### src/rtl/spi_frame_decoder.sv
// SPI frame decoder: command byte (ECHO/WRITE/READ + channel), then payload against per-channel register banks.
// Latency: one response (valid_out/tx_byte) exactly 1 cycle after each accepted data_valid.
// Backpressure: none; every data_valid inside a CS window is answered, overruns get all-ones and raise err.
module spi_frame_decoder #(
    parameter int DATA_WIDTH       = 8,
    parameter int MAX_BYTES_PER_CS = 4,
    parameter int NUM_CHANNELS     = 4,
    localparam int CW = (NUM_CHANNELS > 1) ? $clog2(NUM_CHANNELS) : 1,
    localparam int NW = $clog2(MAX_BYTES_PER_CS + 1)
) (
    input  logic                  clk,
    input  logic                  rst,
    input  logic                  cs_active,
    input  logic                  data_valid,
    input  logic [NW-1:0]         RX_Count,
    input  logic [DATA_WIDTH-1:0] rx_byte,
    output logic [DATA_WIDTH-1:0] tx_byte,
    output logic                  valid_out,
    output logic                  frame_done,
    output logic                  err,
    output logic [CW-1:0]         active_ch
);

    // Bank geometry: one entry per payload byte slot.
    localparam int DEPTH = MAX_BYTES_PER_CS - 1;
    localparam int IW    = (DEPTH > 1) ? $clog2(DEPTH) : 1;

    localparam logic [NW-1:0]         MAX_N    = NW'(MAX_BYTES_PER_CS);
    localparam logic [NW-1:0]         ONE_N    = NW'(1);
    localparam logic [NW-1:0]         ZERO_N   = '0;
    localparam logic [DATA_WIDTH-1:0] ALL_ONES = '1;

    localparam logic [1:0] OP_ECHO  = 2'b00;
    localparam logic [1:0] OP_WRITE = 2'b01;
    localparam logic [1:0] OP_READ  = 2'b10;
    localparam logic [1:0] OP_RSVD  = 2'b11;

    typedef enum logic [1:0] {
        S_IDLE,
        S_CMD,
        S_PAYLOAD,
        S_DRAIN
    } state_t;

    state_t                  state_q, state_d;
    logic [NW-1:0]           cnt_q, cnt_d;
    logic [NW-1:0]           cnt_exp_q, cnt_exp_d;
    logic [1:0]              op_q, op_d;
    logic [CW-1:0]           ch_d;
    logic [DATA_WIDTH-1:0]   tx_d;
    logic                    vout_d;
    logic                    fdone_d;
    logic                    err_d;

    logic                    cmd_fire;
    logic                    pay_fire;
    logic                    drain_fire;
    logic [1:0]              cmd_op;
    logic [NW-1:0]           cnt_inc;
    logic [IW-1:0]           slot_idx;
    logic                    wr_en;

    logic [DATA_WIDTH-1:0]   bank [NUM_CHANNELS][DEPTH];

    assign cmd_op   = rx_byte[DATA_WIDTH-1 -: 2];
    assign cnt_inc  = cnt_q + ONE_N;
    // Payload slot is counter-1; counter stays below cnt_exp while in PAYLOAD.
    assign slot_idx = IW'(cnt_q - ONE_N);

    // Next-state, counter and response computation.
    always_comb begin
        state_d    = state_q;
        cnt_d      = cnt_q;
        cnt_exp_d  = cnt_exp_q;
        op_d       = op_q;
        ch_d       = active_ch;
        tx_d       = tx_byte;
        vout_d     = 1'b0;
        fdone_d    = 1'b0;
        err_d      = err;
        wr_en      = 1'b0;
        cmd_fire   = 1'b0;
        pay_fire   = 1'b0;
        drain_fire = 1'b0;

        // Decide which kind of byte (if any) is handled this cycle.
        case (state_q)
            S_IDLE: begin
                if (cs_active) begin
                    cnt_exp_d = RX_Count;
                    cnt_d     = ZERO_N;
                    err_d     = 1'b0;
                    if (RX_Count == ZERO_N || RX_Count > MAX_N) begin
                        err_d      = 1'b1;
                        state_d    = S_DRAIN;
                        drain_fire = data_valid;
                    end else begin
                        state_d  = S_CMD;
                        cmd_fire = data_valid;
                    end
                end
            end
            S_CMD: begin
                cmd_fire = data_valid;
                if (!cs_active && !data_valid) begin
                    err_d   = 1'b1;
                    state_d = S_IDLE;
                end
            end
            S_PAYLOAD: begin
                pay_fire = data_valid;
                if (!cs_active && !data_valid) begin
                    err_d   = 1'b1;
                    state_d = S_IDLE;
                end
            end
            default: begin
                if (!cs_active) begin
                    state_d = S_IDLE;
                end else begin
                    drain_fire = data_valid;
                end
            end
        endcase

        // Command byte: ack with its own value, unless the opcode is reserved.
        if (cmd_fire) begin
            vout_d = 1'b1;
            cnt_d  = ONE_N;
            op_d   = cmd_op;
            ch_d   = rx_byte[CW-1:0];
            if (cmd_op == OP_RSVD) begin
                tx_d    = ALL_ONES;
                err_d   = 1'b1;
                state_d = cs_active ? S_DRAIN : S_IDLE;
            end else begin
                tx_d = rx_byte;
                if (cnt_exp_d == ONE_N) begin
                    fdone_d = 1'b1;
                    state_d = cs_active ? S_DRAIN : S_IDLE;
                end else if (cs_active) begin
                    state_d = S_PAYLOAD;
                end else begin
                    err_d   = 1'b1;
                    state_d = S_IDLE;
                end
            end
        end

        // Payload byte: the byte is handled first, then a CS drop is treated as an abort.
        if (pay_fire) begin
            vout_d = 1'b1;
            cnt_d  = cnt_inc;
            case (op_q)
                OP_READ:  tx_d = bank[active_ch][slot_idx];
                OP_WRITE: begin
                    tx_d  = rx_byte;
                    wr_en = 1'b1;
                end
                default:  tx_d = rx_byte;
            endcase
            if (cnt_inc == cnt_exp_q) begin
                fdone_d = 1'b1;
                state_d = cs_active ? S_DRAIN : S_IDLE;
            end else if (!cs_active) begin
                err_d   = 1'b1;
                state_d = S_IDLE;
            end
        end

        // Bytes beyond the frame (or in a rejected frame) are overruns.
        if (drain_fire) begin
            vout_d = 1'b1;
            tx_d   = ALL_ONES;
            err_d  = 1'b1;
        end
    end

    // State, counters and registered outputs.
    always_ff @(posedge clk) begin
        if (rst) begin
            state_q    <= S_IDLE;
            cnt_q      <= '0;
            cnt_exp_q  <= '0;
            op_q       <= OP_ECHO;
            active_ch  <= '0;
            tx_byte    <= '0;
            valid_out  <= 1'b0;
            frame_done <= 1'b0;
            err        <= 1'b0;
        end else begin
            state_q    <= state_d;
            cnt_q      <= cnt_d;
            cnt_exp_q  <= cnt_exp_d;
            op_q       <= op_d;
            active_ch  <= ch_d;
            tx_byte    <= tx_d;
            valid_out  <= vout_d;
            frame_done <= fdone_d;
            err        <= err_d;
        end
    end

    // Register banks: cleared on reset, written by WRITE payload bytes.
    always_ff @(posedge clk) begin
        if (rst) begin
            for (int c = 0; c < NUM_CHANNELS; c++) begin
                for (int e = 0; e < DEPTH; e++) begin
                    bank[c][e] <= '0;
                end
            end
        end else if (wr_en) begin
            bank[active_ch][slot_idx] <= rx_byte;
        end
    end

endmodule

### config.mk
export PLATFORM = asap7
export DESIGN_NAME = spi_frame_decoder
export DESIGN_NICKNAME = d
export VERILOG_FILES = /design/src/rtl/spi_frame_decoder.sv
export SDC_FILE = /design/constraint.sdc
export NUM_CORES = 1
export LEC_CHECK = 0
export CAP_MARGIN = 10
export CORE_MARGIN = 1.5
export CORE_UTILIZATION = 57
export CORNER = BC
export DETAILED_ROUTE_END_ITERATION = 6
export DONT_BUFFER_PORTS = 1
export PLACE_DENSITY = 0.83
export SYNTH_ARGS = -nofsm -noshare
export SYNTH_HDL_FRONTEND = slang
export SYNTH_SLANG_ARGS = --single-unit
### constraint.sdc
# times in ps, capacitances in fF
create_clock -name clk -period 420 [get_ports clk]
set_clock_uncertainty 5 [all_clocks]
set_input_delay 63 -clock clk [delete_from_list [all_inputs] [get_ports clk]]
set_output_delay 63 -clock clk [all_outputs]
set_load 0.5 [all_outputs]
### asap7_excerpts/config.mk
# Excerpt of asap7/config.mk
# The design's config.mk overrides what is set with ?=.
export DONT_USE_CELLS          = *x1p*_ASAP7* *xp*_ASAP7*
export DONT_USE_CELLS          += SDF* ICG*
export MIN_ROUTING_LAYER       ?= M2
export MIN_CLK_ROUTING_LAYER   ?= M4
export MAX_ROUTING_LAYER       ?= M7
### asap7_excerpts/tech.lef
# Excerpt of asap7/lef/asap7_tech_1x_201209.lef
LAYER M2
  TYPE ROUTING ;
  DIRECTION HORIZONTAL ;
  WIDTH 0.018 ;
  PITCH 0.045 0.036 ;
END M2
LAYER M3
  TYPE ROUTING ;
  DIRECTION VERTICAL ;
  PITCH 0.036 ;
  WIDTH 0.018 ;
END M3
LAYER M4
  TYPE ROUTING ;
  DIRECTION HORIZONTAL ;
  PITCH 0.048 ;
  WIDTH 0.024 ;
END M4
LAYER M5
  TYPE ROUTING ;
  DIRECTION VERTICAL ;
  PITCH 0.048 ;
  WIDTH 0.024 ;
END M5
LAYER M6
  TYPE ROUTING ;
  DIRECTION HORIZONTAL ;
  PITCH 0.064 ;
  WIDTH 0.032 ;
END M6
LAYER M7
  TYPE ROUTING ;
  DIRECTION VERTICAL ;
  PITCH 0.064 ;
  WIDTH 0.032 ;
  TYPE ROUTING ;
  DIRECTION VERTICAL ;
END M7
# Excerpt of asap7/lef/asap7sc7p5t_28_R_1x_220121a.lef
SITE asap7sc7p5t
  CLASS CORE ;
  SIZE 0.054 BY 0.270 ;
END asap7sc7p5t
### asap7_excerpts/setRC.tcl
# Excerpt of asap7/setRC.tcl
# kohm/um and fF/um, for estimates until the routed wires are extracted.
set_layer_rc -layer M2 -resistance 4.62311E-02 -capacitance 1.84542E-01
set_layer_rc -layer M3 -resistance 3.63251E-02 -capacitance 1.53955E-01
set_layer_rc -layer M4 -resistance 2.03083E-02 -capacitance 1.89434E-01
set_layer_rc -layer M5 -resistance 1.93005E-02 -capacitance 1.71593E-01
set_layer_rc -layer M6 -resistance 1.18619E-02 -capacitance 1.76146E-01
set_layer_rc -layer M7 -resistance 1.25311E-02 -capacitance 1.47030E-01
set_wire_rc -signal -resistance 3.23151E-02 -capacitance 1.73323E-01
set_wire_rc -clock -resistance 5.13971E-02 -capacitance 1.44549E-01
### asap7_excerpts/cells.lib
/* Parts of the Liberty data used for synthesis and timing (excerpt, values as in the source). It
   holds, for a selection of cell families, the type with the most total area after synthesis of the
   first run. Some cells of the worst setup path after layout of the first run are included. Delay
   tables are given for some arcs of that path, cut to the rows and columns near its slews and
   loads. Where several tables fit an arc's edges, the slowest sets its delay; tables that set no
   delay on this path are left out. All files have the units and conditions of the first. Everything
   else is left out. */
/* asap7/lib/NLDM/asap7sc7p5t_AO_RVT_FF_nldm_211120.lib.gz */
library (asap7sc7p5t_AO_RVT_FF_nldm_211120) {
  delay_model : table_lookup;
  capacitive_load_unit (1,ff);
  leakage_power_unit : "1pW";
  time_unit : "1ps";
  voltage_unit : "1V";
  input_threshold_pct_fall : 50;
  input_threshold_pct_rise : 50;
  nom_temperature : 0;
  nom_voltage : 0.77;
  output_threshold_pct_fall : 50;
  output_threshold_pct_rise : 50;
  slew_lower_threshold_pct_fall : 10;
  slew_lower_threshold_pct_rise : 10;
  slew_upper_threshold_pct_fall : 90;
  slew_upper_threshold_pct_rise : 90;
  operating_conditions (PVT_0P77V_0C) {
    process : 1;
    temperature : 0;
    voltage : 0.77;
  }
  lu_table_template (delay_template_7x7_x1) {
    variable_1 : input_net_transition;
    variable_2 : total_output_net_capacitance;
  }
  cell (AO21x1_ASAP7_75t_R) {
    area : 0.08748;
    leakage_power () {
      value : 82.0151;
    }
    pin (Y) {
      direction : output;
      function : "(A1 * A2) + (B)";
      max_capacitance : 46.08;
    }
    pin (A1) {
      direction : input;
      capacitance : 0.620008;
      rise_capacitance : 0.620008;
      fall_capacitance : 0.611597;
    }
    pin (A2) {
      direction : input;
      capacitance : 0.634173;
      rise_capacitance : 0.634173;
      fall_capacitance : 0.634001;
    }
    pin (B) {
      direction : input;
      capacitance : 0.634463;
      rise_capacitance : 0.626818;
      fall_capacitance : 0.634463;
    }
  }
  cell (AO33x2_ASAP7_75t_R) {
    area : 0.1458;
    pin (Y) {
      direction : output;
      function : "(A1 * A2 * A3) + (B1 * B2 * B3)";
      max_capacitance : 92.16;
      timing () {
        related_pin : "B3";
        timing_sense : positive_unate;
        timing_type : combinational;
        when : "(A1 * A2 * !A3 * B1 * B2)";
        cell_fall (delay_template_7x7_x1) {
          index_1 ("10, 20, 40");
          index_2 ("1.44, 2.88");
          values ( \
            "31.1338, 34.1757", \
            "34.0594, 37.1003", \
            "40.5755, 43.611" \
          );
        }
      }
    }
    pin (A1) {
      direction : input;
      capacitance : 0.545852;
      rise_capacitance : 0.540959;
      fall_capacitance : 0.545852;
    }
    pin (A2) {
      direction : input;
      capacitance : 0.48147;
      rise_capacitance : 0.48147;
      fall_capacitance : 0.478782;
    }
    pin (A3) {
      direction : input;
      capacitance : 0.514887;
      rise_capacitance : 0.514887;
      fall_capacitance : 0.511435;
    }
    pin (B1) {
      direction : input;
      capacitance : 0.579361;
      rise_capacitance : 0.578952;
      fall_capacitance : 0.579361;
    }
    pin (B2) {
      direction : input;
      capacitance : 0.521092;
      rise_capacitance : 0.521092;
      fall_capacitance : 0.514242;
    }
    pin (B3) {
      direction : input;
      capacitance : 0.542474;
      rise_capacitance : 0.542474;
      fall_capacitance : 0.534776;
    }
  }
}
/* asap7/lib/NLDM/asap7sc7p5t_INVBUF_RVT_FF_nldm_220122.lib.gz */
library (asap7sc7p5t_INVBUF_RVT_FF_nldm_211120) {
  lu_table_template (delay_template_7x7_x1) {
    variable_1 : input_net_transition;
    variable_2 : total_output_net_capacitance;
  }
  cell (INVx1_ASAP7_75t_R) {
    area : 0.04374;
    pin (Y) {
      direction : output;
      function : "!A";
      max_capacitance : 46.08;
      timing () {
        related_pin : "A";
        timing_sense : negative_unate;
        timing_type : combinational;
        cell_fall (delay_template_7x7_x1) {
          index_1 ("80, 160");
          index_2 ("11.52, 23.04");
          values ( \
            "53.035, 80.1167", \
            "69.4384, 104.651" \
          );
        }
      }
    }
    pin (A) {
      direction : input;
      capacitance : 0.683716;
      rise_capacitance : 0.683678;
      fall_capacitance : 0.683716;
    }
  }
}
/* asap7/lib/NLDM/asap7sc7p5t_OA_RVT_FF_nldm_211120.lib.gz */
library (asap7sc7p5t_OA_RVT_FF_nldm_211120) {
  lu_table_template (delay_template_7x7_x1) {
    variable_1 : input_net_transition;
    variable_2 : total_output_net_capacitance;
  }
  cell (OA211x2_ASAP7_75t_R) {
    area : 0.11664;
    leakage_power () {
      value : 109.87;
    }
    pin (Y) {
      direction : output;
      function : "(A1 * B * C) + (A2 * B * C)";
      max_capacitance : 92.16;
      timing () {
        related_pin : "B";
        timing_sense : positive_unate;
        timing_type : combinational;
        when : "(A1 * A2 * C)";
        cell_fall (delay_template_7x7_x1) {
          index_1 ("5, 10, 20");
          index_2 ("1.44, 2.88");
          values ( \
            "25.5709, 28.4498", \
            "27.1545, 30.0301", \
            "30.2822, 33.1619" \
          );
        }
      }
    }
    pin (A1) {
      direction : input;
      capacitance : 0.541166;
      rise_capacitance : 0.536639;
      fall_capacitance : 0.541166;
    }
    pin (A2) {
      direction : input;
      capacitance : 0.570419;
      rise_capacitance : 0.570067;
      fall_capacitance : 0.570419;
    }
    pin (B) {
      direction : input;
      capacitance : 0.437017;
      rise_capacitance : 0.437017;
      fall_capacitance : 0.430291;
    }
    pin (C) {
      direction : input;
      capacitance : 0.447261;
      rise_capacitance : 0.447261;
      fall_capacitance : 0.439142;
    }
  }
}
/* asap7/lib/NLDM/asap7sc7p5t_SIMPLE_RVT_FF_nldm_211120.lib.gz */
library (asap7sc7p5t_SIMPLE_RVT_FF_nldm_250407) {
  lu_table_template (delay_template_7x7) {
    variable_1 : input_net_transition;
    variable_2 : total_output_net_capacitance;
  }
  cell (AND3x1_ASAP7_75t_R) {
    area : 0.08748;
    pin (Y) {
      direction : output;
      function : "(A * B * C)";
      max_capacitance : 46.08;
      timing () {
        related_pin : "C";
        timing_sense : positive_unate;
        timing_type : combinational;
        cell_fall (delay_template_7x7) {
          index_1 ("40, 80, 160");
          index_2 ("2.88, 5.76, 11.52");
          values ( \
            "25.6933, 32.5355, 45.9396", \
            "31.4229, 38.2771, 51.6962", \
            "39.5165, 46.4319, 59.8208" \
          );
        }
      }
    }
    pin (A) {
      direction : input;
      capacitance : 0.653322;
      rise_capacitance : 0.652422;
      fall_capacitance : 0.653322;
    }
    pin (B) {
      direction : input;
      capacitance : 0.612447;
      rise_capacitance : 0.612447;
      fall_capacitance : 0.601276;
    }
    pin (C) {
      direction : input;
      capacitance : 0.645417;
      rise_capacitance : 0.645417;
      fall_capacitance : 0.633478;
    }
  }
  cell (NOR3x1_ASAP7_75t_R) {
    area : 0.16038;
    cell_leakage_power : 48.4867;
    leakage_power () {
      value : 48.4867;
    }
    pin (Y) {
      direction : output;
      function : "(!A * !B * !C)";
      max_capacitance : 46.08;
    }
    pin (A) {
      direction : input;
      capacitance : 1.43523;
      rise_capacitance : 1.43523;
      fall_capacitance : 1.43052;
    }
    pin (B) {
      direction : input;
      capacitance : 1.39649;
      rise_capacitance : 1.34722;
      fall_capacitance : 1.39649;
    }
    pin (C) {
      direction : input;
      capacitance : 1.3572;
      rise_capacitance : 1.30257;
      fall_capacitance : 1.3572;
    }
  }
  cell (OR4x1_ASAP7_75t_R) {
    area : 0.10206;
    pin (Y) {
      direction : output;
      function : "(A) + (B) + (C) + (D)";
      max_capacitance : 46.08;
      timing () {
        related_pin : "B";
        timing_sense : positive_unate;
        timing_type : combinational;
        cell_fall (delay_template_7x7) {
          index_1 ("10, 20, 40");
          index_2 ("0.72, 1.44, 2.88");
          values ( \
            "24.6858, 27.5613, 32.2623", \
            "26.8262, 29.6945, 34.3977", \
            "30.6761, 33.656, 38.4304" \
          );
        }
      }
    }
    pin (A) {
      direction : input;
      capacitance : 0.65693;
      rise_capacitance : 0.65693;
      fall_capacitance : 0.65538;
    }
    pin (B) {
      direction : input;
      capacitance : 0.613645;
      rise_capacitance : 0.602144;
      fall_capacitance : 0.613645;
    }
    pin (C) {
      direction : input;
      capacitance : 0.612334;
      rise_capacitance : 0.599666;
      fall_capacitance : 0.612334;
    }
    pin (D) {
      direction : input;
      capacitance : 0.630443;
      rise_capacitance : 0.61667;
      fall_capacitance : 0.630443;
    }
  }
}
/* asap7/lib/NLDM/asap7sc7p5t_SEQ_RVT_FF_nldm_220123.lib */
library (asap7sc7p5t_SEQ_RVT_FF_nldm_220123) {
  lu_table_template (delay_template_7x7) {
    variable_1 : input_net_transition;
    variable_2 : total_output_net_capacitance;
  }
  cell (DFFHQNx1_ASAP7_75t_R) {
    area : 0.2916;
    leakage_power () {
      value : 150.698;
    }
    pin (QN) {
      direction : output;
      function : "IQN";
      max_capacitance : 46.08;
      timing () {
        related_pin : "CLK";
        timing_sense : non_unate;
        timing_type : rising_edge;
        cell_rise (delay_template_7x7) {
          index_1 ("10, 20, 40");
          index_2 ("11.52, 23.04");
          values ( \
            "69.1807, 99.5755", \
            "71.7458, 102.15", \
            "75.4545, 105.863" \
          );
        }
      }
    }
    pin (CLK) {
      direction : input;
      capacitance : 0.52201;
      rise_capacitance : 0.517449;
      fall_capacitance : 0.52201;
    }
    pin (D) {
      direction : input;
      capacitance : 0.62135;
      rise_capacitance : 0.62135;
      fall_capacitance : 0.619256;
    }
    ff (IQN,IQNN) {
      clocked_on : "CLK";
      next_state : "!D";
    }
  }
}
# [Word-level counts from Yosys, hierarchy flattened]
# Memory sizes are Yosys's and may differ from the RTL's. A register that Yosys moved wholly into a read port is not among the register bits.
# Cells that the tools add are included.
[totals] input_bits=15 ram_bits=96 word_cells=105 n_memories=1 output_inout_bits=13 reg_bits=23
[classes] n_eq_ne=7 n_reduce_logical=13 mux=69 order_cmp=3 addsub=2 bitwise=1
[memory_table] memory="bank" depth=4 width=24 rd=1 rd_ports_with_merged_regs=1 write_ports=4 line_no="63" source="logic [DATA_WIDTH-1:0] bank [NUM_CHANNELS][DEPTH];"
[op_table] cell="24-bit 2-to-1 mux" count=3
[op_table] cell="8-bit 2-to-1 mux" count=8
[op_table] cell="1-bit 2-to-1 mux" count=31
[op_table] cell="2-bit 2-to-1 mux" count=15
[op_table] cell="24-bit OR reduction" count=1
[op_table] cell="3-bit 2-to-1 mux" count=6
[op_table] cell="8-bit binary-select mux with 2-bit select" count=1
[op_table] cell="8-bit demux with 2-bit select" count=1
[op_table] cell="3-bit nonzero test" count=3
[op_table] cell="2-bit equality test (second input constant)" count=3
[op_table] cell="1-bit one-hot mux with 2 select lines" count=3
[op_table] cell="2-bit by 1-bit equality test with 1-bit output (second input constant)" count=2
[op_table] cell="2-bit one-hot mux with 2 select lines" count=1
[op_table] cell="3-bit by 1-bit adder with 3-bit output (second input constant)" count=1
[op_table] cell="3-bit by 1-bit equality test with 1-bit output (second input constant)" count=1
[op_table] cell="3-bit equality test" count=1
[op_table] cell="3-bit greater-or-equal comparator (second input constant)" count=1
[op_table] cell="3-bit greater-than comparator (second input constant)" count=1
[op_table] cell="3-bit logical NOT" count=1
[op_table] cell="3-bit by 1-bit < comparator with 1-bit output (second input constant)" count=1
[op_table] cell="2-bit NOT with 3-bit output" count=1
[op_table] cell="1-bit logical AND" count=2
[op_table] cell="1-bit logical NOT" count=2
[op_table] cell="2-bit logical NOT" count=1
[op_table] cell="4 further kinds" count=4

# [Depth between registers and ports, before layout]
# Gate-level depths: netlist of the first run.
[depth] depth_word=13 ltp_mapped=9 ltp_nobuf=5

# [Worst setup path before layout of the first run]
# Ideal clock, no wire load.
[synth_timing] path_kind="input-to-reg" start="input port data_valid" end="memory bank[0][14] (netlist bit)" n_path_buf=4 setup_time_ps=7.1 path_slack_ps=187.6 arrival_ps=220.3 path_stages=9 required_time_ps=407.9 path_cell_list="BUFx6f -> AND2x4 -> AND4x2 -> BUFx6f -> AND4x1 -> BUFx6f -> BUFx12f -> NOR3x1 -> AO21x2"
[synth_lines] item="start, declared" line_no="14" source="input logic data_valid,"
[synth_lines] item="end, declared" line_no="63"

# [The excerpt's cells in the synthesized netlist of the first run]
[synth_cells_by_type] cell_type="DFFHQNx1" count=121 area_um2=35.284
[synth_cells_by_type] cell_type="NOR3x1" count=97 area_um2=15.557
[synth_cells_by_type] cell_type="AO21x1" count=103 area_um2=9.010
[synth_cells_by_type] cell_type="OA211x2" count=39 area_um2=4.549
[synth_cells_by_type] cell_type="INVx1" count=53 area_um2=2.318
[synth_cells_by_type] cell_type="AND3x1" count=16 area_um2=1.400
[synth_cells_by_type] cell_type="OR4x1" count=6 area_um2=0.612
[synth_cells_by_type] cell_type="AO33x2" count=3 area_um2=0.437
[synth_cells_by_type] cell_type="other types (34)" count=243 area_um2=25.442
[synth_cells_by_type] cell_type="total" count=681 area_um2=94.610

# [Slew, load and delay along the final worst setup path of the first run]
# With extracted wires. A load is pins plus wire; the timer also models wire resistance, so a delay can differ from the table's value at that load.
[layout_launch] path_kind="reg-to-reg" launch_clock_arrival_ps=60.9
[layout_arcs] cell_type="DFFHQNx1" pins="CLK -> QN" edge_in_out="rise -> rise" wire_delay_in_ps=0.0 in_slew_ps=10.8 output_load_fF=19.32 arc_delay_ps=88.8
[layout_arcs] cell_type="INVx1" pins="A -> Y" edge_in_out="rise -> fall" wire_delay_in_ps=0.8 in_slew_ps=125.5 output_load_fF=13.59 arc_delay_ps=67.5
[layout_arcs] cell_type="AND3x1" pins="C -> Y" edge_in_out="fall -> fall" wire_delay_in_ps=1.2 in_slew_ps=94.1 output_load_fF=5.76 arc_delay_ps=39.2
[layout_arcs] cell_type="AO33x2" pins="B3 -> Y" edge_in_out="fall -> fall" wire_delay_in_ps=0.8 in_slew_ps=33.1 output_load_fF=1.04 arc_delay_ps=37.5
[layout_arcs] cell_type="OR4x1" pins="B -> Y" edge_in_out="fall -> fall" wire_delay_in_ps=0.1 in_slew_ps=10.1 output_load_fF=0.82 arc_delay_ps=25.1
[layout_arcs] cell_type="OA211x2" pins="B -> Y" edge_in_out="fall -> fall" wire_delay_in_ps=0.1 in_slew_ps=10.3 output_load_fF=0.71 arc_delay_ps=25.8
[layout_path_end] arrival_ps=347.9 required_time_ps=475.0 path_slack_ps=127.1

==> results by group, run 1 <==
Floorplan
  – # rows: 47
  – Die area: 252 um^2
  – Die Width: 15.9 um
  – Initial Utilization: 0.580
  – CORE AREA: 163 um^2
  – IO Count: 28
  – Die H: 15.9 um

Routing
  – DR iter-0 viols: 230
  – Vias: 6347
  – Vias/cell: 8.26
  – Routed WL: 2.02 mm
  – Antenna Violating Nets Remaining: 0
  – Avg WL per Cell: 2.62 um
  – DRC viols: 0
  – DR pass1 iterations: 4

Hold path
  – Hold endpoint: bank[3][3]
  – Hold Crit Class: input port to flip-flop
  – Min-delay src: rx_byte[3]
  – Hold path depth: 1

Clock network
  – Resized Gates After CTS: 0
  – Clock Latency Late Sink: 62 ps
  – TritonCTS Buffers: 17
  – Clk buf depth: 2
  – # hold bufs at CTS: 22
  – CTS tree: done
  – Root Buffer Master: BUFx4
  – H-tree Lvls: 4
  – Clock transition at path regs: 11 ps
  – CTS sink count: 121
  – Postcts setup bufs: 0

Place
  – Dpl hpwl: 1.28 mm
  – GP Congestion: 0.581
  – Inst Count DP: 708
  – Buffers on Ports: 0
  – DP Area: 90.4 um^2
  – DP Worst Slack: 128 ps

Final layout
  – Antenna cells: 0
  – Layout Nets: 677
  – Commonest non-fill, non-tap cell in the layout: DFFHQNx1
  – Post-layout instance area: 98.4 um^2
  – Commonest cells after routing, fill and taps aside: DFFHQNx1, AO21x1, NOR3x1
  – Post-Layout Cell Count: 768
  – Area Overhead vs Synth: 4.05%
  – Ratio of cells with drive above 1 in the final layout: 0.237

Setup path
  – Max Fanout on Critical Path: 25
  – Slowest CP cell: DFFHQNx1
  – Startpoint types: flip-flop
  – R2r worst-path depth: 5
  – CP Data Arrival Time: 348 ps
  – R2R Path End: tx_byte[3]
  – Critical path type: flip-flop to flip-flop
  – Reg-to-reg setup timing slack: 127 ps
  – CP required: 475 ps
  – CP max stage delay: 89 ps
  – CP Capture Type: flip-flop
  – Crit-path cells: INVx1 -> AND3x1 -> AO33x2 -> OR4x1 -> OA211x2

Synthesis
  – Async SR Flop Fraction: 0
  – YS warnings: 1
  – Synth Instances: 681
  – Post-synthesis net count: 696
  – Area of the mapped netlist: 94.6 um^2
  – Synth area leaders: DFFHQNx1, NOR3x1, AO21x1
  – Main synth FF type: DFFHQNx1
  – Yosys cell types: 42
  – Syn_area_per_cell: 0.139 um^2
  – Yosys top cell area share: 0.373
  – Post-synthesis register bit count: 121
  – Seq/Total Area, Yosys: 0.373
  – Largest area contributor in the netlist: DFFHQNx1

STA
  – F_max: 3.41 GHz
  – Final period util: 0.697
  – Slew Limit Headroom: 0.318
  – RSZ-0062 raised after global routing: no
  – Setup ws final: 127 ps
  – Setup TNS: 0 ps
  – Final Hold Vio Count: 0
  – Worst slew pin tran: 218 ps
  – Tmin final: 293 ps
  – Slew Viols, Final: 0
  – Setup Viol. Count Final: 0

GRT
  – First-pass GRT wire length: 3.04 mm
  – Total GRT Usage: 0.0976
  – Global routing's busiest layer: M2
  – M3 Use GR: 0.202
  – Largest net degree at the start of global routing: 112
  – Number of global-route vias before repair: 5620
  – Grt total ovfl: 0
  – M4 Use GR: 0.0423
  – Grt M2 use: 0.209

Power and ir drop
  – Pwr/cell area: 11200 mW/mm^2
  – Leak: 60.2 nW
  – Worst VDD drop: 0.00397 V
  – Tot Pwr: 0.00111 W

Outcome
  – Run status: finished, final reports clean

Job
  – Max-cap viol count: 0
==> sequential cells by signal, summed over array words and instances, names as in the netlist, named ones only <==
name and flops:
bank 96, tx_byte 8, cnt_exp_q 3, cnt_q 3, active_ch 2, op_q 2
state_q 2, err 1, frame_done 1, valid_out 1
==> report_power, final <==
group          internal (W)  switching (W)  leakage [nW]   total, W
logic             0.0000384      0.0000461          34.7  0.0000845
registers          0.000446      0.0000128          19.9   0.000459
clock network      0.000372       0.000191          5.58   0.000562
total              0.000856       0.000250          60.2    0.00111
==> cell usage after synthesis, types with 13 or more instances <==
cell      count
INVx1        53
NOR3x1       97
AO21x1      103
NAND2x1      43
OR2x2        21
BUFx6f       23
BUFx2        36
AND3x1       16
NOR2x1       13
OA211x2      39
OAI21x1      21
DFFHQNx1    121
==> metal layers <==
| metal | vias to the layer above | wire (um) |
|---|---|---|
| M1 | 2350 | - |
| M2 | 3445 | 640 |
| M3 | 493 | 1030 |
| M4 | 57 | 302 |
| M5 | 2 | 42 |
| M6 | 0 | 0 |
| M7 | - | 0 |
==> worst max path at each step <==
stage / startpoint / to / slack [ps] / depth (start not counted)
4_1_cts: flip-flop / tx_byte[3] / 131 / 5
5_1_grt: flip-flop / tx_byte[3] / 122 / 5
2_1_floorplan: data_valid / bank[0][14] / 188 / 9
3_5_place_dp: flip-flop / tx_byte[3] / 128 / 5
3_3_place_gp: flip-flop / tx_byte[3] / 135 / 5
6_report: flip-flop / tx_byte[3] / 127 / 5
==> stage by stage <==
stage | utilization | hold WS [ps]
after floorplan | - | 35.6
after global placement | 0.554 | 39.4
after detailed placement | 0.554 | 38.5
after CTS | 0.600 | 0.0589
after global routing | 0.604 | 0.0501
final | 0.604 | 1.36
==> cells by family after synthesis <==
family / Yosys count / synth area share
AND/OR/NAND/NOR: 229 / 0.293
AO/OA/AOI/OAI: 203 / 0.226
buffers and inverters: 124 / 0.101
XOR/XNOR: 4 / 0.00678
flip-flops: 121 / 0.373
==> final cells by class <==
| type | count | area, um^2 |
|---|---|---|
| repair buffers | 31 | 2.29 |
| fillers | 715 | 64.6 |
| flip-flops and latches | 121 | 35.3 |
| inverters | 55 | 2.43 |
| clock inverters | 7 | 0.539 |
| multi-input cells | 436 | 49.8 |
| well taps | 94 | 2.74 |
| clock buffers | 24 | 5.38 |
==> critical path: cells and delay by family (launching register included) <==
kind | cells | cell delay [ps]
flops | 1 | 89
buf+inv | 1 | 68
simple gates | 2 | 64
compound gates | 2 | 63
Note: power is estimated with default switching activity, not from simulation.
==> run 2: changes to the inputs <==
==> constraint.sdc (replaced) <==
# times in ps, capacitances in fF
create_clock -name clk -period 300 [get_ports clk]
set_clock_uncertainty 5 [all_clocks]
set_input_delay 45 -clock clk [delete_from_list [all_inputs] [get_ports clk]]
set_output_delay 45 -clock clk [all_outputs]
set_load 0.5 [all_outputs]
==> results by group, run 2 (synthesis gave the netlist of run 1 again) <==
STA
  – Setup TNS: 0 ps (unchanged)
  – Worst slew pin tran: 225 ps (+7.29 ps)
  – RSZ-0062 raised after global routing: no
  – F_max: 3.91 GHz (+15%)
  – Setup Viol. Count Final: 0 (unchanged)
  – Final period util: 0.852 (+0.154)
  – Slew Limit Headroom: 0.296 (-0.0228)
  – Final Hold Vio Count: 0 (unchanged)
  – Tmin final: 255 ps (-37.4 ps)
  – Slew Viols, Final: 0 (unchanged)

Clock network
  – CTS tree: done
  – Clock transition at path regs: 12 ps (about the same)
  – CTS sink count: 121 (unchanged)
  – # hold bufs at CTS: 21 (-4.5%)
  – H-tree Lvls: 4 (unchanged)
  – Clk buf depth: 2 (unchanged)
  – TritonCTS Buffers: 17 (unchanged)
  – Clock Latency Late Sink: 65 ps (+2 ps)
  – Postcts setup bufs: 0 (unchanged)
  – Resized Gates After CTS: 0 (unchanged)
  – Root Buffer Master: BUFx4

GRT
  – Grt total ovfl: 0 (unchanged)
  – Total GRT Usage: 0.0922 (-0.00539)
  – Largest net degree at the start of global routing: 106 (-5.4%)
  – Number of global-route vias before repair: 5661 (+0.73%)
  – First-pass GRT wire length: 2.92 mm (-4.0%)

Routing
  – Vias: 6211 (-2.1%)
  – DRC viols: 0 (unchanged)
  – DR iter-0 viols: 205 (-11%)
  – Vias/cell: 8.09 (-2.1%)
  – DR pass1 iterations: 4 (unchanged)
  – Routed WL: 1.86 mm (-7.9%)
  – Antenna Violating Nets Remaining: 0 (unchanged)
  – Avg WL per Cell: 2.42 um (-7.9%)

Final layout
  – Largest reg by FF count: bank
  – Antenna cells: 0 (unchanged)
  – Ratio of cells with drive above 1 in the final layout: 0.237 (unchanged)
  – Layout fillers: 747 (+4.5%)
  – Commonest cells after routing, fill and taps aside: DFFHQNx1, AO21x1, NOR3x1
  – Layout Nets: 676 (-0.15%)
  – Area Overhead vs Synth: 3.17%
  – Max reg flops: 96 (unchanged)
  – Commonest non-fill, non-tap cell in the layout: DFFHQNx1
  – Top Registers: bank (96), tx_byte (8)
  – Final core occ: 0.599 (-0.00510)
  – Post-Layout Cell Count: 768 (unchanged)

Setup path
  – Startpoint types: flip-flop
  – Reg2reg start: cnt_q[0]
  – Buf/Inv on CP: 1 (unchanged)
  – Critical path type: flip-flop to flip-flop
  – CP startpoint: cnt_q[0]
  – Crit path max-delay family: simple AND/OR/NAND/NOR gates
  – CP Data Arrival Time: 305 ps (-43 ps)
  – Slowest CP cell: AND3x1
  – Crit-path cells: INVx1 -> AND2x2 -> AND3x1 -> NOR3x1 -> AO21x1
  – CP Capture Type: flip-flop
  – CP max stage delay: 65 ps (-24 ps)
  – Max Fanout on Critical Path: 16 (-36%)
  – CP required: 350 ps (-125 ps)

Floorplan
  – Die H: 15.9 um (unchanged)
  – IO Count: 28 (unchanged)
  – Initial Utilization: 0.580 (unchanged)
  – Die Width: 15.9 um (unchanged)
  – CORE AREA: 163 um^2 (unchanged)
  – Die area: 252 um^2 (unchanged)
  – # rows: 47 (unchanged)

Outcome
  – Run status: finished, final reports clean

Power and ir drop
  – Pwr/cell area: 14700 mW/mm^2 (+31%)
  – Tot Pwr: 0.00144 W (+30%)
  – Leak: 59.6 nW (-0.91%)
  – Worst VDD drop: 0.00461 V (+16%)

Hold path
  – Min-delay src: cs_active
  – Hold Crit Class: input port to flip-flop

Place
  – Buffers on Ports: 0 (unchanged)
  – Dpl hpwl: 1.23 mm (-3.6%)
  – GP Congestion: 0.590 (+1.6%)
  – Inst Count DP: 715 (+0.99%)

Job
  – Max-cap viol count: 0 (unchanged)
==> run 2: area by class of cell <==
class	instances	area (um^2)	share of cell area
flip-flops and latches	121	35.3	0.361
repair buffers	30	2.38	0.0243
inverters	55	2.43	0.0249
clock buffers	27	4.64	0.0475
multi-input cells	436	49.8	0.510
clock inverters	5	0.365	0.00373
well taps	94	2.74	0.0281
==> run 2: worst min-delay path: stages <==
cell,delay (ps)
OA22x2,11
OA211x2,19
AOI21x1,7
==> run 2: worst paths after layout <==
check | to | slack (ps) | cells after the start
setup / recovery | bank[2][23] | 45 | 5
hold / removal | err | 2 | 3
setup reg to reg | bank[2][23] | 45 | 5
hold reg to reg | tx_byte[7] | 40 | 1
==> run 2: metrics by stage <==
| step | hold slack, ps | area (um^2) | setup slack (ps) |
|---|---|---|---|
| final | 1.79 | 97.6 | 44.5 |
| after global routing | 0.270 | 97.6 | 41.8 |
| after CTS | 2.50 | 97.6 | 53.9 |
| after detailed placement | 38.0 | 91.1 | 45.4 |
| after global placement | 37.9 | 91.1 | 49.2 |
| after floorplan | 35.6 | 94.6 | 85.6 |
==> run 2: routing by layer <==
layer / up-vias / wire [um] / GRT usage
M1: 2349 / - / -
M2: 3382 / 659 / 0.208
M3: 427 / 927 / 0.184
M4: 51 / 225 / 0.0333
M5: 2 / 42 / 0.0227
M6: 0 / 1 / 0
M7: - / 0 / 0
==> run 2: report_power, final <==
part	internal [W]	switching, W	total [W]
registers	0.000624	0.0000108	0.000635
logic	0.0000535	0.0000735	0.000127
clock network	0.000421	0.000252	0.000674
==> run 3: changes to the inputs <==
--- a/config.mk
+++ b/config.mk
@@ -12,6 +12,7 @@
 export DETAILED_ROUTE_END_ITERATION = 6
 export DONT_BUFFER_PORTS = 1
 export PLACE_DENSITY = 0.83
+export RECOVER_POWER = 50
 export SYNTH_ARGS = -nofsm -noshare
 export SYNTH_HDL_FRONTEND = slang
 export SYNTH_SLANG_ARGS = --single-unit
==> results by group, run 3 (synthesis gave the netlist of run 1 again) <==
Setup path
  – Reg-to-reg setup timing slack: 44 ps (about the same)
  – CP required: 351 ps (about the same)
  – Max Fanout on Critical Path: 16 (unchanged)
  – Crit-path cells: INVx1 -> AND2x2 -> AND4x1 -> NOR3x1 -> AO21x1
  – Startpoint types: flip-flop
  – Buf/Inv on CP: 1 (unchanged)
  – CP Capture Type: flip-flop
  – CP max stage delay: 70 ps (+5 ps)
  – Critical path type: flip-flop to flip-flop
  – CP Data Arrival Time: 307 ps (+2 ps)
  – Slowest CP cell: AND4x1
  – Crit path max-delay family: simple AND/OR/NAND/NOR gates

Routing
  – Vias: 6192 (-0.31%)
  – Routed WL: 1.85 mm (-0.27%)
  – DR iter-0 viols: 202 (-1.5%)
  – Vias/cell: 8.06 (-0.31%)
  – Avg WL per Cell: 2.41 um (-0.27%)
  – DRC viols: 0 (unchanged)
  – DR pass1 iterations: 4 (unchanged)
  – Antenna Violating Nets Remaining: 0 (unchanged)

Floorplan
  – Initial Utilization: 0.580 (unchanged)
  – Die area: 252 um^2 (unchanged)
  – # rows: 47 (unchanged)
  – Die Width: 15.9 um (unchanged)
  – CORE AREA: 163 um^2 (unchanged)
  – Die H: 15.9 um (unchanged)
  – IO Count: 28 (unchanged)

STA
  – Final Hold Vio Count: 0 (unchanged)
  – Final period util: 0.854 (+0.00204)
  – Tmin final: 256 ps (+0.611 ps)
  – Slew Viols, Final: 0 (unchanged)
  – Worst slew pin tran: 241 ps (+15.4 ps)
  – Setup TNS: 0 ps (unchanged)
  – Hold Slack: 2.75 ps (+0.960 ps)
  – RSZ-0062 raised after global routing: no
  – F_max: 3.90 GHz (-0.24%)
  – Setup Viol. Count Final: 0 (unchanged)
  – Slew Limit Headroom: 0.248 (-0.0481)

Clock network
  – Clock Latency Late Sink: 64 ps (about the same)
  – CTS tree: done
  – Clk buf depth: 2 (unchanged)
  – Clock transition at path regs: 12 ps (about the same)
  – Resized Gates After CTS: 0 (unchanged)
  – Postcts setup bufs: 0 (unchanged)
  – H-tree Lvls: 4 (unchanged)
  – TritonCTS Buffers: 17 (unchanged)
  – Root Buffer Master: BUFx4
  – CTS sink count: 121 (unchanged)

Job
  – Max-cap viol count: 0 (unchanged)

Final layout
  – Max reg flops: 96 (unchanged)
  – Top Registers: bank (96), tx_byte (8)
  – Antenna cells: 0 (unchanged)
  – Commonest non-fill, non-tap cell in the layout: DFFHQNx1
  – Ratio of cells with drive above 1 in the final layout: 0.234 (-0.00297)
  – Layout fillers: 749 (+0.27%)
  – Area Overhead vs Synth: 3.08% (about the same)
  – Commonest cells after routing, fill and taps aside: DFFHQNx1, AO21x1, NOR3x1
  – Largest reg by FF count: bank
  – Layout Nets: 676 (unchanged)

Place
  – Buffers on Ports: 0 (unchanged)
  – Dpl hpwl: 1.23 mm (unchanged)
  – GP Congestion: 0.590 (unchanged)

GRT
  – Largest net degree at the start of global routing: 106 (unchanged)
  – First-pass GRT wire length: 2.92 mm (unchanged)
  – Number of global-route vias before repair: 5661 (unchanged)
  – Grt total ovfl: 0 (unchanged)
  – Total GRT Usage: 0.0922 (unchanged)

Power and ir drop
  – Pwr/cell area: 14700 mW/mm^2 (about the same)
  – Worst VDD drop: 0.00461 V (-0.18%)
  – Leak: 59.4 nW (-0.30%)

Hold path
  – Hold Crit Class: input port to flip-flop

Outcome
  – Run status: finished, final reports clean
run 3: path summary, 6_finish.rpt:
kind	from	endpoint	cells after the start
max	cnt_q[0]	bank[0][23]	5
min	cs_active	err	3
max reg2reg	cnt_q[0]	bank[0][23]	5
min reg2reg	tx_byte[7]	tx_byte[7]	1
run 3: layer usage:
| layer | global-route usage | share of wire | vias to the layer above | wire, um |
|---|---|---|---|---|
| M5 | 0.0227 | 0.024 | 0 | 44 |
| M6 | 0 | 0 | 0 | 0 |
| M7 | 0 | 0 | - | 0 |
| M4 | 0.0333 | 0.13 | 53 | 233 |
| M1 | - | - | 2349 | - |
| M3 | 0.184 | 0.50 | 438 | 921 |
| M2 | 0.208 | 0.35 | 3352 | 651 |
run 3: area by class of cell:
| type | instances | area (um^2) | share of cell area |
|---|---|---|---|
| multi-input cells | 436 | 49.7 | 0.510 |
| flip-flops and latches | 121 | 35.3 | 0.362 |
| clock buffers | 27 | 4.64 | 0.0475 |
| well taps | 94 | 2.74 | 0.0281 |
| inverters | 55 | 2.43 | 0.0250 |
| repair buffers | 30 | 2.32 | 0.0238 |
| clock inverters | 5 | 0.365 | 0.00374 |
run 3: report_power, final:
part | switching (W) | internal, W | total (W)
registers | 0.0000107 | 0.000624 | 0.000635
logic | 0.0000733 | 0.0000533 | 0.000127
clock network | 0.000252 | 0.000421 | 0.000673
total | 0.000336 | 0.00110 | 0.00143
run 3: repair_timing:
item                                   4_1_cts  5_1_grt
endpoints found under the hold margin      118        0
setup endpoints to repair                    0        0
hold buffers                                21        0
run 3: worst register-to-register path, delay by kind of cell (launching register included):
family                 cells  stage delay, ps
AO/OA/AOI/OAI              1              21
buffers and inverters      1              37
flip-flops                 1              53
AND/OR/NAND/NOR            3             132
run 3: through the flow:
| step | power [W] | setup slack (ps) | utilization | area [um^2] | instances |
|---|---|---|---|---|---|
| after global routing | 0.00146 | 41.4 | 0.598 | 97.5 | 768 |
| after CTS | 0.00143 | 53.9 | 0.599 | 97.6 | 768 |
| after global placement | 0.000758 | 49.2 | 0.558 | 91.1 | 715 |
| after detailed placement | 0.000760 | 45.4 | 0.558 | 91.1 | 715 |
| final | 0.00143 | 43.9 | 0.598 | 97.5 | 768 |
| after floorplan | 0.000780 | 85.6 | - | 94.6 | 681 |
